File: src/rtl/risc_pkg.sv
// rtl/risc_pkg.sv - shared fetch-path widths, nop encoding and program memory state encoding
package risc_pkg;

  localparam int IW    = 13;
  localparam int AW    = 5;
  localparam int DEPTH = 32;

  localparam logic [IW-1:0] NOP = 13'h0000;

  typedef enum logic [1:0] {
    IDLE = 2'd0,
    LOAD = 2'd1,
    RUN  = 2'd2
  } imem_state_e;

endpackage

File: src/rtl/risc_imem_loader.sv
// rtl/risc_imem_loader.sv - load sequencer: state, write pointer and word counter for the program store
module risc_imem_loader
  import risc_pkg::*;
(
  input  logic          clk,
  input  logic          rst_n,
  input  logic          ld_start,
  input  logic          ld_valid,
  input  logic          ld_last,
  output logic          wr_en,
  output logic [AW-1:0] wr_addr,
  output logic          clear,
  output logic          run,
  output logic          ld_ready,
  output logic [AW:0]   ld_count
);

  imem_state_e   state_q, state_d;
  logic [AW-1:0] wptr_q, wptr_d;
  logic [AW:0]   ld_count_q, ld_count_d;

  // State, pointer and counter registers
  always_ff @(posedge clk or negedge rst_n) begin
    if (!rst_n) begin
      state_q    <= IDLE;
      wptr_q     <= '0;
      ld_count_q <= '0;
    end else begin
      state_q    <= state_d;
      wptr_q     <= wptr_d;
      ld_count_q <= ld_count_d;
    end
  end

  // Next-state logic; ld_start is only honoured outside LOAD, and a write
  // into the last slot ends the load even without ld_last
  always_comb begin
    state_d    = state_q;
    wptr_d     = wptr_q;
    ld_count_d = ld_count_q;
    wr_en      = 1'b0;
    clear      = 1'b0;
    unique case (state_q)
      IDLE, RUN: begin
        if (ld_start) begin
          state_d    = LOAD;
          wptr_d     = '0;
          ld_count_d = '0;
          clear      = 1'b1;
        end
      end
      LOAD: begin
        if (ld_valid) begin
          wr_en      = 1'b1;
          wptr_d     = wptr_q + AW'(1);
          ld_count_d = ld_count_q + (AW+1)'(1);
          if (ld_last || (wptr_q == {AW{1'b1}})) begin
            state_d = RUN;
          end
        end
      end
      default: begin
        state_d = IDLE;
      end
    endcase
  end

  // Status outputs decode only registered state so load inputs never reach them combinationally
  always_comb begin
    wr_addr  = wptr_q;
    ld_ready = (state_q == LOAD);
    run      = (state_q == RUN);
    ld_count = ld_count_q;
  end

endmodule

File: src/rtl/risc_imem.sv
// rtl/risc_imem.sv - 32-word register program memory with sequential load port and zero-latency fetch read
module risc_imem
  import risc_pkg::*;
(
  input  logic          clk,
  input  logic          rst_n,
  input  logic [AW-1:0] pc,
  output logic [IW-1:0] instruction,
  input  logic          ld_start,
  input  logic          ld_valid,
  input  logic [IW-1:0] ld_data,
  input  logic          ld_last,
  output logic          ld_ready,
  output logic          prog_ready,
  output logic [AW:0]   ld_count
);

  logic [IW-1:0] mem_q [DEPTH];
  logic [IW-1:0] mem_d [DEPTH];
  logic          wr_en;
  logic [AW-1:0] wr_addr;
  logic          clear;
  logic          run;

  risc_imem_loader u_loader (
    .clk      (clk),
    .rst_n    (rst_n),
    .ld_start (ld_start),
    .ld_valid (ld_valid),
    .ld_last  (ld_last),
    .wr_en    (wr_en),
    .wr_addr  (wr_addr),
    .clear    (clear),
    .run      (run),
    .ld_ready (ld_ready),
    .ld_count (ld_count)
  );

  // Storage update: a new load wipes every word so unwritten slots read as nop
  always_comb begin
    for (int i = 0; i < DEPTH; i++) begin
      mem_d[i] = clear ? NOP : mem_q[i];
    end
    if (wr_en) begin
      mem_d[wr_addr] = ld_data;
    end
  end

  // Storage registers
  always_ff @(posedge clk or negedge rst_n) begin
    if (!rst_n) begin
      for (int i = 0; i < DEPTH; i++) begin
        mem_q[i] <= NOP;
      end
    end else begin
      for (int i = 0; i < DEPTH; i++) begin
        mem_q[i] <= mem_d[i];
      end
    end
  end

  // Unregistered read so the fetch unit latches mem[pc] on the same edge that advances pc
  always_comb begin
    instruction = run ? mem_q[pc] : NOP;
    prog_ready  = run;
  end

endmodule

File: config.mk
export PLATFORM = asap7
export DESIGN_NAME = risc_imem
export DESIGN_NICKNAME = d
export VERILOG_FILES = /design/src/rtl/risc_pkg.sv /design/src/rtl/risc_imem_loader.sv /design/src/rtl/risc_imem.sv
export SDC_FILE = /design/constraint.sdc
export NUM_CORES = 1
export LEC_CHECK = 0
export BUFFER_PORTS_ARGS = -buffer_cell BUFx4_ASAP7_75t_R
export CAP_MARGIN = 20
export CORE_UTILIZATION = 67
export CORNER = BC
export CTS_CLUSTER_DIAMETER = 8
export DETAILED_ROUTE_END_ITERATION = 8
export MAX_ROUTING_LAYER = M5
export PLACE_DENSITY_LB_ADDON = 0.1
export SYNTH_ARGS = -nofsm -noshare
export SYNTH_HDL_FRONTEND = slang
export SYNTH_HIERARCHICAL = 1
export SYNTH_MINIMUM_KEEP_SIZE = 0
export SYNTH_SLANG_ARGS = --single-unit
File: constraint.sdc
# times in ps, capacitances in fF
create_clock -name clk -period 410 [get_ports clk]
set_input_delay 20.5 -clock clk [delete_from_list [all_inputs] [get_ports clk]]
set_output_delay 20.5 -clock clk [all_outputs]
set_load 0.5 [all_outputs]
After elaboration in Yosys (flattened, before gate mapping)
Index checks and enable logic that the tools add are counted.
Widths: inputs -> output; s select.
Storage, ports and cells
  register bits: 429
  word-level logic and storage cells: 109
Cells by class
  reduce and logical (&&, ||, !) cells: 7
  equal/unequal tests: 6
  bitwise gates (word level): 2
  add/sub/neg operators: 2
  mux-type cells: 54
  $lt $le $gt $ge: 3
Operators with widths (count)
  $mux 13: 36
  $bwmux 416: 1
  $mux 416: 1
  $bmux 13 s5: 1
  $demux 13 s5: 1
  $ge 6x6->1 const B: 2
  $mux 6: 2
  $not 5->6: 2
  $pmux 6 s2: 1
  $mux 5: 2
  $pmux 5 s2: 1
  $add 6x1->6 const B: 1
  $lt 6x1->1 const B: 1
  $mux 2: 3
  $reduce_and 3->1: 2
  $add 5x1->5 const B: 1
  $eq 5x5->1 const B: 1
  $mux 1: 4
  $ne 2x2->1 const B: 2
  $pmux 2 s2: 1
  $eq 2x1->1 const B: 1
  $eq 2x2->1 const B: 1
  $logic_not 2->1: 1
  $ne 2x1->1 const B: 1
  other kinds (4): 4

Longest topological paths before layout
Gate-level depths: netlist of the first run.
  depth after elaboration: 7
  mapped depth: 11

Cells and area by module
The synthesis of the first run kept the hierarchy.
Modules (own cells, without submodules)
  risc_imem: cells each 2284, instances 1, area an instance 340.793 um2
  risc_imem_loader: cells each 80, instances 1, area an instance 10.629 um2

Worst setup path after synthesis of the first run
Ideal clock, no wire load.
  path kind: register to register
  from: register u_loader.state_q[1]
  to: register mem_q[384] (netlist name)
  data arrival time: 246.1 ps
  required time: 395.3 ps
  stages on the path, launching flop included: 12
  clock period less this slack: 260.7 ps
  slack: 149.3 ps
  cell sequence: DFFASRHQNx1 INVx1 OR3x1 INVx2 BUFx6f INVx1 OR3x1 OR4x1 BUFx3 BUFx3 OAI21x1 OA21x2
RTL lines
  start: declaration: line risc_imem_loader.sv:18  | imem_state_e state_q, state_d;
  start signal: assignment: line risc_imem_loader.sv:29  | state_q <= state_d;
  end signal: indexed assignment: line risc_imem.sv:57  | mem_q[i] <= mem_d[i];
  end: declaration: line risc_imem.sv:18  | logic [IW-1:0] mem_q [DEPTH];

Final worst setup path of the first run
  from: input pc[1]
  to: output instruction[7]
On the way
  cells in the longest elaborated chain, start to end: 5
RTL lines
  start: declaration: line risc_imem.sv:7  | input logic [AW-1:0] pc,
  $not 5->6 (implied by the code): line risc_imem.sv:64  | instruction = run ? mem_q[pc] : NOP;
  $bmux 13 s5: line risc_imem.sv:64
  $mux 13 (implied by the code) (2 in series): line risc_imem.sv:64
  $mux 13: line risc_imem.sv:64
  end: declaration: line risc_imem.sv:8  | output logic [IW-1:0] instruction,
No other way between the ends. The select of a mux whose other input is x is not followed.

==> impl_metrics.prom, run 1 <==
# TYPE chip_impl_metric gauge
chip_impl_metric{name="cts-root-to-sink-buffers",unit=""} 3
chip_impl_info{name="top_library_cells_by_usage_in_the_layout_fill_and_taps_aside",value="OAI21x1_ASAP7_75t_R, OA21x2_ASAP7_75t_R, DFFASRHQNx1_ASAP7_75t_R, TIEHIx1_ASAP7_75t_R, NAND2x1_ASAP7_75t_R"} 1
chip_impl_metric{name="dpl.hpwl",unit="µm"} 5144
chip_impl_metric{name="drv_slew",unit=""} 0
chip_impl_metric{name="clkLatencyLatePin",unit="ps"} 71
chip_impl_metric{name="synth.yosys.seq_area_share",unit=""} 0.4628
chip_impl_info{name="critical_path.startpoint",value="pc[1]"} 1
chip_impl_metric{name="grt-ovfl-total",unit=""} 0
chip_impl_metric{name="first_pass_iters",unit=""} 4
chip_impl_metric{name="min_period_over_period",unit=""} 0.8301
chip_impl_metric{name="tns",unit="ps"} 0
chip_impl_info{name="grt_setup_unrepaired",value="no"} 1
chip_impl_metric{name="cts_num_sinks",unit=""} 429
chip_impl_metric{name="multiInputGateArea",unit="µm²"} 160.0
chip_impl_info{name="critical_path_class",value="in2out"} 1
chip_impl_info{name="kind_of_launch_point_of_the_worst_setup_path",value="primary input"} 1
chip_impl_metric{name="number_of_inserted_diodes",unit=""} 0
chip_impl_metric{name="ff2ff_setup_slack",unit="ps"} 81
chip_impl_metric{name="place.detailed.instances",unit=""} 2801
chip_impl_metric{name="route.detailed.drc",unit=""} 0
chip_impl_metric{name="layout.core_utilization",unit=""} 0.7377
chip_impl_info{name="post-synth-top-area-cell",value="DFFASRHQNx1_ASAP7_75t_R"} 1
chip_impl_metric{name="core.rowCount",unit=""} 84
chip_impl_metric{name="numCtsBuffers",unit=""} 35
chip_impl_metric{name="worst_case_vdd_ir_drop",unit="V"} 0.004392
chip_impl_metric{name="die_area",unit="µm²"} 620.1
chip_impl_info{name="top_area_cells_in_the_synthesized_netlist",value="DFFASRHQNx1_ASAP7_75t_R, OAI21x1_ASAP7_75t_R, OA21x2_ASAP7_75t_R"} 1
chip_impl_metric{name="worst_r2r_path_depth",unit=""} 5
chip_impl_metric{name="slew_headroom",unit=""} 0.3265
chip_impl_metric{name="timing.final.setup_violations",unit=""} 0
chip_impl_metric{name="max_freq",unit="MHz"} 2938
chip_impl_metric{name="place.gp.congestion",unit=""} 0.7390
chip_impl_metric{name="yosys.area.top_type_share",unit=""} 0.4628
chip_impl_metric{name="sequential_cell_area",unit="µm²"} 162.6
chip_impl_metric{name="synth.cell_area",unit="µm²"} 351.4
chip_impl_metric{name="area_delta_synth_final",unit="%"} 8.750
chip_impl_metric{name="htree_levels",unit=""} 2
chip_impl_metric{name="report.power.total",unit="µW"} 3758
chip_impl_metric{name="grtUsageTotal",unit=""} 0.2043
chip_impl_metric{name="drt_iter0_markers",unit=""} 635
chip_impl_metric{name="ant_nets",unit=""} 0
chip_impl_metric{name="ys_ff_latch",unit=""} 429
chip_impl_metric{name="nFillCells",unit=""} 2553
chip_impl_metric{name="finish.net_count",unit=""} 2722
chip_impl_info{name="cts_root_buf",value="BUFx8_ASAP7_75t_R"} 1
chip_impl_metric{name="critPathRequiredTime",unit="ps"} 390
chip_impl_info{name="outcome",value="complete, no violations"} 1
chip_impl_metric{name="cts_repair_resize_count",unit=""} 0
chip_impl_metric{name="gate_count_after_technology_mapping",unit=""} 2364
chip_impl_metric{name="finalHoldViolCount",unit=""} 0
chip_impl_metric{name="cp_data_arrival_time",unit="ps"} 320
chip_impl_metric{name="whs",unit="ps"} 3.464
chip_impl_info{name="cp-end-kind",value="output port"} 1
chip_impl_metric{name="worst-slew-pin-transition",unit="ps"} 215.5
chip_impl_metric{name="synth-warning-count",unit=""} 33
chip_impl_metric{name="path_clk_slew",unit="ps"} 13
chip_impl_info{name="hold_class",value="in2reg"} 1
chip_impl_info{name="timing.hold.worst.start",value="ld_data[3]"} 1
chip_impl_metric{name="worst_clock_skew",unit="ps"} 7.572
chip_impl_metric{name="critical_path.max_fanout",unit=""} 57
chip_impl_metric{name="drive_gt1_frac",unit=""} 0.3295
chip_impl_metric{name="fp.dieW",unit="µm"} 24.90
chip_impl_info{name="min_delay_worst_endpoint",value="mem_q[198]"} 1
chip_impl_metric{name="synthDistinctLibCells",unit=""} 33
chip_impl_metric{name="p_leak",unit="µW"} 0.1983
chip_impl_info{name="tritoncts",value="done"} 1
chip_impl_metric{name="num_io_pins",unit=""} 44
chip_impl_metric{name="finalNonFillerCells",unit=""} 2893
chip_impl_metric{name="first_pass_grt_wire_length",unit="µm"} 12260
chip_impl_info{name="r2r_end",value="mem_q[252]"} 1
chip_impl_metric{name="floorplan.initialDensity",unit=""} 0.6783
chip_impl_metric{name="design.core.area",unit="µm²"} 518.1
chip_impl_metric{name="syn_avg_cell_area",unit="µm²"} 0.1487
chip_impl_metric{name="grt_start_max_net_pins",unit=""} 74
chip_impl_info{name="regToRegStartpoint",value="u_loader/state_q[0]"} 1
chip_impl_metric{name="dr_total_vias",unit=""} 24560
chip_impl_metric{name="vias_per_cell",unit=""} 8.488
chip_impl_metric{name="power-per-cell-area",unit="mW/mm²"} 9833
chip_impl_metric{name="port-buffer-count",unit=""} 43
chip_impl_info{name="most_common_cell_after_layout_fill_and_taps_aside",value="OAI21x1_ASAP7_75t_R"} 1
chip_impl_metric{name="sum_of_routed_wire_length_over_all_layers",unit="µm"} 8119
chip_impl_metric{name="max_cap_violations",unit=""} 0
chip_impl_metric{name="die_height",unit="µm"} 24.90
chip_impl_metric{name="wire_per_inst",unit="µm"} 2.806
chip_impl_metric{name="hold_path_depth",unit=""} 3
chip_impl_metric{name="period_needed",unit="ps"} 340.3
chip_impl_metric{name="via_count_of_the_first_global_routing_pass",unit=""} 21340
==> per-stage QoR <==
step	setup slack [ps]	area, µm²
6_report	69.68	382.2
5_1_grt	76.37	382.2
4_1_cts	98.01	381.9
3_5_place_dp	97.83	363.8
3_3_place_gp	104.5	363.8
2_1_floorplan	149.3	370.1
==> worst max-delay path by stage <==
stage,end,slack (ps),cells past startpoint
after floorplan,mem_q[384],149,11
after global placement,instruction[9],105,8
after CTS,instruction[9],98,8
after detailed placement,instruction[9],98,8
after global routing,instruction[4],76,8
final,instruction[7],70,8
==> worst max-delay path: stages <==
cell	delay, ps
BUFx6f_ASAP7_75t_R	22
INVx3_ASAP7_75t_R	62
BUFx6f_ASAP7_75t_R	34
OAI21x1_ASAP7_75t_R	12
AO222x2_ASAP7_75t_R	33
OA21x2_ASAP7_75t_R	19
OA211x2_ASAP7_75t_R	30
BUFx4_ASAP7_75t_R	20
==> kinds of logic after synthesis <==
| family | synth area share |
|---|---|
| compound gates | 0.3507 |
| flops | 0.4628 |
| buf+inv | 0.08165 |
| simple gates | 0.1041 |
| other cells | 0.0002489 |
| xor+xnor | 0.0004979 |
==> cell type report <==
| class | count | area share |
|---|---|---|
| flip-flops and latches | 429 | 0.4255 |
| multi-input cells | 1512 | 0.4187 |
| inverters | 177 | 0.02056 |
| clock inverters | 21 | 0.01049 |
| tie cells | 429 | 0.04910 |
| well taps | 168 | 0.01282 |
| clock buffers | 42 | 0.03147 |
| repair buffers | 115 | 0.03132 |
==> power by group <==
part           switching [µW]  internal (µW)
Sequential               94.9           1070
Combinational             638            383
Clock                     704            869
Total                    1440           2320
==> Yosys cell counts <==
master,count
OAI21x1_ASAP7_75t_R,454
OA21x2_ASAP7_75t_R,443
DFFASRHQNx1_ASAP7_75t_R,429
NAND2x1_ASAP7_75t_R,190
INVx1_ASAP7_75t_R,172
OA211x2_ASAP7_75t_R,147
BUFx2_ASAP7_75t_R,130
BUFx3_ASAP7_75t_R,69
OR3x1_ASAP7_75t_R,67
OR2x2_ASAP7_75t_R,58
AO21x1_ASAP7_75t_R,33
AND3x1_ASAP7_75t_R,25
NAND2x2_ASAP7_75t_R,19
BUFx4_ASAP7_75t_R,18
OR4x1_ASAP7_75t_R,18
AND2x2_ASAP7_75t_R,15
AO222x2_ASAP7_75t_R,13
AO33x2_ASAP7_75t_R,13
BUFx6f_ASAP7_75t_R,13
BUFx5_ASAP7_75t_R,12
INVx2_ASAP7_75t_R,5
NOR2x1_ASAP7_75t_R,5
AO21x2_ASAP7_75t_R,3
AO32x1_ASAP7_75t_R,2
BUFx4f_ASAP7_75t_R,2
TIEHIx1_ASAP7_75t_R,2
AND2x4_ASAP7_75t_R,1
AND5x1_ASAP7_75t_R,1
AOI21x1_ASAP7_75t_R,1
OA31x2_ASAP7_75t_R,1
OR4x2_ASAP7_75t_R,1
OR5x1_ASAP7_75t_R,1
XNOR2x1_ASAP7_75t_R,1
==> layer usage <==
layer  wire length, µm  GRT usage
M6                   0          -
M4                1123    0.03486
M3                4312     0.3403
M7                   0          -
M5                 258    0.03603
M2                2425     0.3546
==> state kept, by name, summed over array words and instances, names as in the netlist <==
| name | flops |
|---|---|
| u_loader/state_q | 2 |
| u_loader/ld_count | 6 |
| mem_q | 416 |
| u_loader/wr_addr | 5 |
==> what timing repair did <==
item / CTS / global route
endpoints found under the hold margin: 476 / 0
hold buffers: 28 / 0
setup buffers: 0 / 0
Power figures use the tool's default switching activity.
==> inputs of run 2 (changes only) <==
CORE_UTILIZATION = 63   (was 67)
clock period = 360 ps   (was 410 ps; I/O delays follow)
==> run 2 against run 1 <==
- via count is 0.77% lower
- die area is 5.8% higher
- combinational power is 14% higher
- critical endpoint is now mem_q[364]
- largest cell class unchanged
==> impl_metrics.prom, run 2 (synthesis results as in run 1) <==
# TYPE chip_impl_metric gauge
chip_impl_metric{name="multiInputGateArea",unit="µm²"} 160.0
chip_impl_metric{name="sum_of_routed_wire_length_over_all_layers",unit="µm"} 7913
chip_impl_metric{name="numCtsBuffers",unit=""} 34
chip_impl_metric{name="drt_iter0_markers",unit=""} 591
chip_impl_metric{name="drv_slew",unit=""} 0
chip_impl_info{name="hold_class",value="in2reg"} 1
chip_impl_info{name="top_library_cells_by_usage_in_the_layout_fill_and_taps_aside",value="OAI21x1_ASAP7_75t_R, OA21x2_ASAP7_75t_R, DFFASRHQNx1_ASAP7_75t_R, TIEHIx1_ASAP7_75t_R, NAND2x1_ASAP7_75t_R"} 1
chip_impl_metric{name="clkLatencyLatePin",unit="ps"} 70
chip_impl_info{name="kind_of_launch_point_of_the_worst_setup_path",value="flop"} 1
chip_impl_info{name="route.top_layer_used",value="M5"} 1
chip_impl_metric{name="fp.dieW",unit="µm"} 25.62
chip_impl_metric{name="finalHoldViolCount",unit=""} 0
chip_impl_metric{name="vias_per_cell",unit=""} 8.365
chip_impl_metric{name="grt_start_max_net_pins",unit=""} 86
chip_impl_metric{name="sequential_cell_area",unit="µm²"} 162.6
chip_impl_metric{name="min_period_over_period",unit=""} 0.8515
chip_impl_metric{name="p_leak",unit="µW"} 0.1991
chip_impl_metric{name="place.gp.congestion",unit=""} 0.6471
chip_impl_info{name="largest-register",value="mem_q"} 1
chip_impl_metric{name="placed_area",unit="µm²"} 364.9
chip_impl_metric{name="finish.net_count",unit=""} 2736
chip_impl_metric{name="cp_data_arrival_time",unit="ps"} 359
chip_impl_metric{name="dpl.hpwl",unit="µm"} 4962
chip_impl_metric{name="worst_clock_skew",unit="ps"} 5.793
chip_impl_info{name="critical_path_class",value="reg2reg"} 1
chip_impl_metric{name="core.rowCount",unit=""} 87
chip_impl_metric{name="die_area",unit="µm²"} 656.3
chip_impl_metric{name="num_io_pins",unit=""} 44
chip_impl_metric{name="first_pass_grt_wire_length",unit="µm"} 12020
chip_impl_metric{name="critPathRequiredTime",unit="ps"} 412
chip_impl_metric{name="area_delta_synth_final",unit="%"} 9.102
chip_impl_info{name="cp-end-kind",value="flop"} 1
chip_impl_metric{name="m4_wirelength",unit="µm"} 952
chip_impl_metric{name="max_cap_violations",unit=""} 0
chip_impl_metric{name="worst-slew-pin-transition",unit="ps"} 194.5
chip_impl_metric{name="route.detailed.drc",unit=""} 0
chip_impl_metric{name="wire_per_inst",unit="µm"} 2.716
chip_impl_metric{name="via_count_of_the_first_global_routing_pass",unit=""} 21170
chip_impl_metric{name="ant_nets",unit=""} 0
chip_impl_info{name="most_common_cell_after_layout_fill_and_taps_aside",value="OAI21x1_ASAP7_75t_R"} 1
chip_impl_metric{name="max_ffs_per_register",unit=""} 416
chip_impl_info{name="tritoncts",value="done"} 1
chip_impl_metric{name="grt-ovfl-total",unit=""} 0
chip_impl_metric{name="critical_path.max_fanout",unit=""} 18
chip_impl_metric{name="drive_gt1_frac",unit=""} 0.3330
chip_impl_metric{name="first_pass_iters",unit=""} 5
chip_impl_info{name="grt_setup_unrepaired",value="no"} 1
chip_impl_metric{name="nFillCells",unit=""} 2730
chip_impl_metric{name="dr_total_vias",unit=""} 24370
chip_impl_metric{name="slew_headroom",unit=""} 0.3920
chip_impl_metric{name="die_height",unit="µm"} 25.62
chip_impl_metric{name="dr_wl_m3",unit="µm"} 4130
chip_impl_metric{name="port-buffer-count",unit=""} 43
chip_impl_metric{name="period_needed",unit="ps"} 306.5
chip_impl_metric{name="floorplan.initialDensity",unit=""} 0.6354
chip_impl_metric{name="cts-root-to-sink-buffers",unit=""} 3
chip_impl_metric{name="path_clk_slew",unit="ps"} 14
chip_impl_info{name="cts_root_buf",value="BUFx8_ASAP7_75t_R"} 1
chip_impl_info{name="outcome",value="complete, no violations"} 1
chip_impl_metric{name="number_of_inserted_diodes",unit=""} 0
chip_impl_metric{name="wl_m2",unit="µm"} 2626
chip_impl_metric{name="worst_case_vdd_ir_drop",unit="V"} 0.004454
chip_impl_metric{name="timing.final.setup_violations",unit=""} 0
chip_impl_metric{name="power-per-cell-area",unit="mW/mm²"} 11130
chip_impl_metric{name="cts_num_sinks",unit=""} 429
chip_impl_metric{name="htree_levels",unit=""} 2
chip_impl_metric{name="tns",unit="ps"} 0
chip_impl_metric{name="design.core.area",unit="µm²"} 553.0
chip_impl_metric{name="max_freq",unit="MHz"} 3262
chip_impl_metric{name="fin_area",unit="µm²"} 383.4
chip_impl_metric{name="grtUsageTotal",unit=""} 0.1896
run 2: layout make-up:
| type | count | share of cell area |
|---|---|---|
| tie | 429 | 0.04894 |
| timing repair buffer | 130 | 0.03422 |
| clock buffer | 42 | 0.03168 |
| tap | 174 | 0.01323 |
| multi-input combinational | 1512 | 0.4173 |
| sequential | 429 | 0.4242 |
| clock inverter | 20 | 0.009925 |
| inverter | 177 | 0.02050 |
run 2: worst paths after layout:
kind / startpoint / end / slack [ps] / cells past startpoint
max reg2reg: u_loader/state_q[1] / mem_q[364] / 53 / 9
min reg2reg: u_loader/wr_addr[2] / u_loader/wr_addr[2] / 44 / 1
max in group asynchronous: rst_n / mem_q[369] / 293 / 4
min: ld_data[6] / mem_q[318] / 1 / 3
max: u_loader/state_q[1] / mem_q[364] / 53 / 9
min in group asynchronous: rst_n / mem_q[407] / 2 / 4
run 2: timing repair:
action	CTS	global route
hold buffers	30	4
hold endpoints to repair	508	10
setup buffers	0	0
run 2: power by group:
part	leakage (µW)	switching [µW]	internal, µW
clock	0.0140	789	996
sequential	0.0430	102	1220
combinational	0.142	720	444
run 2: per-stage QoR:
step / hold WS [ps] / setup slack (ps) / util / cells / total power, µW
finish: 1.176 / 53.47 / 0.6933 / 2913 / 4268
CTS: 0.1203 / 59.19 / 0.6927 / 2909 / 4253
global route: 0.3603 / 47.17 / 0.6933 / 2913 / 4368
detailed placement: 35.50 / 66.20 / 0.6598 / 2817 / 2485
floorplan: 1.097 / 99.26 / - / 2791 / 2337
global placement: 36.06 / 71.73 / 0.6598 / 2817 / 2473
run 2: critical path: stages, from the launching register on:
cell,delay [ps]
DFFASRHQNx1_ASAP7_75t_R,45
INVx1_ASAP7_75t_R,15
OR3x1_ASAP7_75t_R,31
INVx2_ASAP7_75t_R,27
INVx1_ASAP7_75t_R,20
OR3x1_ASAP7_75t_R,28
OR4x1_ASAP7_75t_R,53
BUFx6f_ASAP7_75t_R,30
OAI21x1_ASAP7_75t_R,9
OA21x2_ASAP7_75t_R,18
run 2: metal layers:
| layer | global-route usage | vias up |
|---|---|---|
| M7 | - | - |
| M6 | - | 0 |
| M5 | 0.02605 | 0 |
| M4 | 0.02508 | 140 |
| M3 | 0.3093 | 1765 |
| M2 | 0.3511 | 14030 |
| M1 | - | 8437 |
==> inputs of run 3 (changes only) <==
RECOVER_POWER = 25   (was default)
==> run 3 against run 2 <==
- maximum frequency shrank 0.23%
- worst hold slack about the same
- via count down 0.13%
- non-clock buffer count unchanged
- the flow now finishes with violations (max-slew violations)
- largest cell class unchanged
- clock power about the same
- final area fell by 0.15%
- utilization is 0.10 points lower
- sequential cell count unchanged
- critical path type unchanged
- sequential share of layout area grew 0.063 points
- register-to-register slack hardly changed
- largest power group unchanged
- total power hardly changed
==> impl_metrics.prom, run 3 (synthesis results as in run 1) <==
# TYPE chip_impl_metric gauge
chip_impl_metric{name="ff2ff_setup_slack",unit="ps"} 53
chip_impl_metric{name="grt-ovfl-total",unit=""} 0
chip_impl_metric{name="sum_of_routed_wire_length_over_all_layers",unit="µm"} 7918
chip_impl_info{name="timing.hold.worst.start",value="ld_data[6]"} 1
chip_impl_metric{name="via_count_of_the_first_global_routing_pass",unit=""} 21170
chip_impl_info{name="top_library_cells_by_usage_in_the_layout_fill_and_taps_aside",value="OAI21x1_ASAP7_75t_R, OA21x2_ASAP7_75t_R, DFFASRHQNx1_ASAP7_75t_R, TIEHIx1_ASAP7_75t_R, NAND2x1_ASAP7_75t_R"} 1
chip_impl_metric{name="clkLatencyLatePin",unit="ps"} 70
chip_impl_metric{name="setup_bufs_post_cts",unit=""} 0
chip_impl_metric{name="drt_iter0_markers",unit=""} 651
chip_impl_info{name="cts_root_buf",value="BUFx8_ASAP7_75t_R"} 1
chip_impl_info{name="regToRegStartpoint",value="u_loader/state_q[1]"} 1
chip_impl_metric{name="max_ffs_per_register",unit=""} 416
chip_impl_metric{name="total_switching_power",unit="µW"} 1610
chip_impl_metric{name="core.rowCount",unit=""} 87
chip_impl_info{name="min_delay_worst_endpoint",value="mem_q[214]"} 1
chip_impl_metric{name="cts-root-to-sink-buffers",unit=""} 3
chip_impl_info{name="most_common_cell_after_layout_fill_and_taps_aside",value="OAI21x1_ASAP7_75t_R"} 1
chip_impl_metric{name="p_leak",unit="µW"} 0.1984
chip_impl_metric{name="place.gp.congestion",unit=""} 0.6471
chip_impl_info{name="grt_setup_unrepaired",value="no"} 1
chip_impl_metric{name="design.core.area",unit="µm²"} 553.0
chip_impl_metric{name="first_pass_iters",unit=""} 4
chip_impl_metric{name="num_io_pins",unit=""} 44
chip_impl_metric{name="critPathRequiredTime",unit="ps"} 413
chip_impl_metric{name="power-per-cell-area",unit="mW/mm²"} 11140
chip_impl_metric{name="dpl.hpwl",unit="µm"} 4962
chip_impl_metric{name="max_cap_violations",unit=""} 0
chip_impl_metric{name="ant_nets",unit=""} 0
chip_impl_info{name="violations_in_the_final_reports",value="max-slew violations"} 1
chip_impl_metric{name="p_seq_frac",unit=""} 0.309
chip_impl_metric{name="numCtsBuffers",unit=""} 34
chip_impl_metric{name="worst_clock_skew",unit="ps"} 5.879
chip_impl_info{name="r2r_end",value="mem_q[364]"} 1
chip_impl_metric{name="tns",unit="ps"} 0
chip_impl_metric{name="worst_r2r_path_depth",unit=""} 9
chip_impl_metric{name="drive_gt1_frac",unit=""} 0.3330
chip_impl_metric{name="worst_case_vdd_ir_drop",unit="V"} 0.004427
chip_impl_info{name="outcome",value="finished with violations"} 1
chip_impl_metric{name="cts_num_sinks",unit=""} 429
chip_impl_metric{name="port-buffer-count",unit=""} 43
chip_impl_info{name="critical_path_class",value="reg2reg"} 1
chip_impl_metric{name="number_of_inserted_diodes",unit=""} 0
chip_impl_info{name="tritoncts",value="done"} 1
chip_impl_metric{name="power.share.switching",unit=""} 0.3776
chip_impl_metric{name="dr_total_vias",unit=""} 24340
chip_impl_metric{name="die_height",unit="µm"} 25.62
chip_impl_metric{name="grtUsageTotal",unit=""} 0.1896
chip_impl_metric{name="slew_headroom",unit=""} -0.08555
chip_impl_metric{name="post_cts_hold_buffer_count",unit=""} 30
chip_impl_info{name="cp-end-kind",value="flop"} 1
chip_impl_metric{name="power.internal",unit="µW"} 2654
chip_impl_metric{name="floorplan.initialDensity",unit=""} 0.6354
chip_impl_metric{name="wire_per_inst",unit="µm"} 2.718
chip_impl_metric{name="grt_start_max_net_pins",unit=""} 86
chip_impl_metric{name="worst-slew-pin-transition",unit="ps"} 347.4
chip_impl_metric{name="critical_path.max_fanout",unit=""} 18
chip_impl_metric{name="max_freq",unit="MHz"} 3255
chip_impl_info{name="hold_class",value="in2reg"} 1
chip_impl_metric{name="die_area",unit="µm²"} 656.3
chip_impl_metric{name="cp_data_arrival_time",unit="ps"} 360
chip_impl_metric{name="timing.final.setup_violations",unit=""} 0
chip_impl_metric{name="pwr-share-comb",unit=""} 0.272
chip_impl_metric{name="power_frac_clock",unit=""} 0.418
chip_impl_metric{name="vias_per_cell",unit=""} 8.354
chip_impl_metric{name="finish.net_count",unit=""} 2736
chip_impl_metric{name="min_period_over_period",unit=""} 0.8534
chip_impl_metric{name="first_pass_grt_wire_length",unit="µm"} 12020
chip_impl_metric{name="finalHoldViolCount",unit=""} 0
chip_impl_info{name="critical_path.startpoint",value="u_loader/state_q[1]"} 1
chip_impl_metric{name="fp.dieW",unit="µm"} 25.62
chip_impl_metric{name="route.detailed.drc",unit=""} 0
chip_impl_metric{name="area_delta_synth_final",unit="%"} 8.941
chip_impl_metric{name="htree_levels",unit=""} 2
chip_impl_info{name="largest-register",value="mem_q"} 1
chip_impl_metric{name="layout.core_utilization",unit=""} 0.6922
chip_impl_metric{name="hold_path_depth",unit=""} 3
chip_impl_metric{name="period_needed",unit="ps"} 307.2
chip_impl_info{name="kind_of_launch_point_of_the_worst_setup_path",value="flop"} 1
chip_impl_metric{name="drv_slew",unit=""} 41
chip_impl_metric{name="path_clk_slew",unit="ps"} 14
[run 3: changes by cell type in the layout (fill, tap and decap cells not counted)]
cell                delta
BUFx3_ASAP7_75t_R      -5
BUFx8_ASAP7_75t_R      -2
BUFx2_ASAP7_75t_R     +11
BUFx6f_ASAP7_75t_R     -4
[run 3: worst max-delay path by stage]
| stage | end | slack (ps) | cells after the start |
|---|---|---|---|
| 3_3_place_gp | mem_q[367] | 72 | 9 |
| 4_1_cts | mem_q[364] | 59 | 9 |
| 2_1_floorplan | mem_q[384] | 99 | 11 |
| 5_1_grt | mem_q[364] | 47 | 9 |
| 3_5_place_dp | mem_q[364] | 66 | 9 |
| 6_report | mem_q[364] | 53 | 9 |
[run 3: worst max-delay path, stage by stage, from the launching register on]
cell	delay [ps]
DFFASRHQNx1_ASAP7_75t_R	45
INVx1_ASAP7_75t_R	16
OR3x1_ASAP7_75t_R	31
INVx2_ASAP7_75t_R	28
INVx1_ASAP7_75t_R	20
OR3x1_ASAP7_75t_R	28
OR4x1_ASAP7_75t_R	53
BUFx6f_ASAP7_75t_R	30
OAI21x1_ASAP7_75t_R	9
OA21x2_ASAP7_75t_R	18
[run 3: metrics by stage]
step           hold WS (ps)  instances  setup WS, ps  total power (µW)  cell area (µm²)
5_1_grt              0.3603       2913         47.17              4365            382.8
4_1_cts              0.1203       2909         59.19              4253            383.1
3_5_place_dp          35.50       2817         66.20              2485            364.9
3_3_place_gp          36.06       2817         71.73              2473            364.9
6_report              1.217       2913         52.78              4265            382.8
2_1_floorplan         1.097       2791         99.26              2337            370.1
[run 3: per-layer routing]
metal / wire [µm] / GRT usage / up-vias
M7: 0 / - / -
M5: 204 / 0.02605 / 0
M2: 2626 / 0.3511 / 13930
M1: - / - / 8437
M3: 4129 / 0.3093 / 1805
M4: 957 / 0.02508 / 162
M6: 0 / - / 0
[run 3: layout make-up]
type                       instances  area, µm²
clock inverter                    20      3.805
timing repair buffer             130      12.55
sequential                       429      162.6
tap                              174      5.074
clock buffer                      42      12.15
fill                            2743      170.2
multi-input combinational       1512      160.0
tie                              429      18.76
inverter                         177      7.859
[run 3: power by group through the flow]
stage          clock [µW]  combinational [µW]  sequential, µW
4_1_cts              1780                1150            1320
2_1_floorplan           0                1010            1330
3_3_place_gp            0                1130            1340
6_report             1780                1160            1320
3_5_place_dp            0                1140            1340
5_1_grt              1840                1200            1320
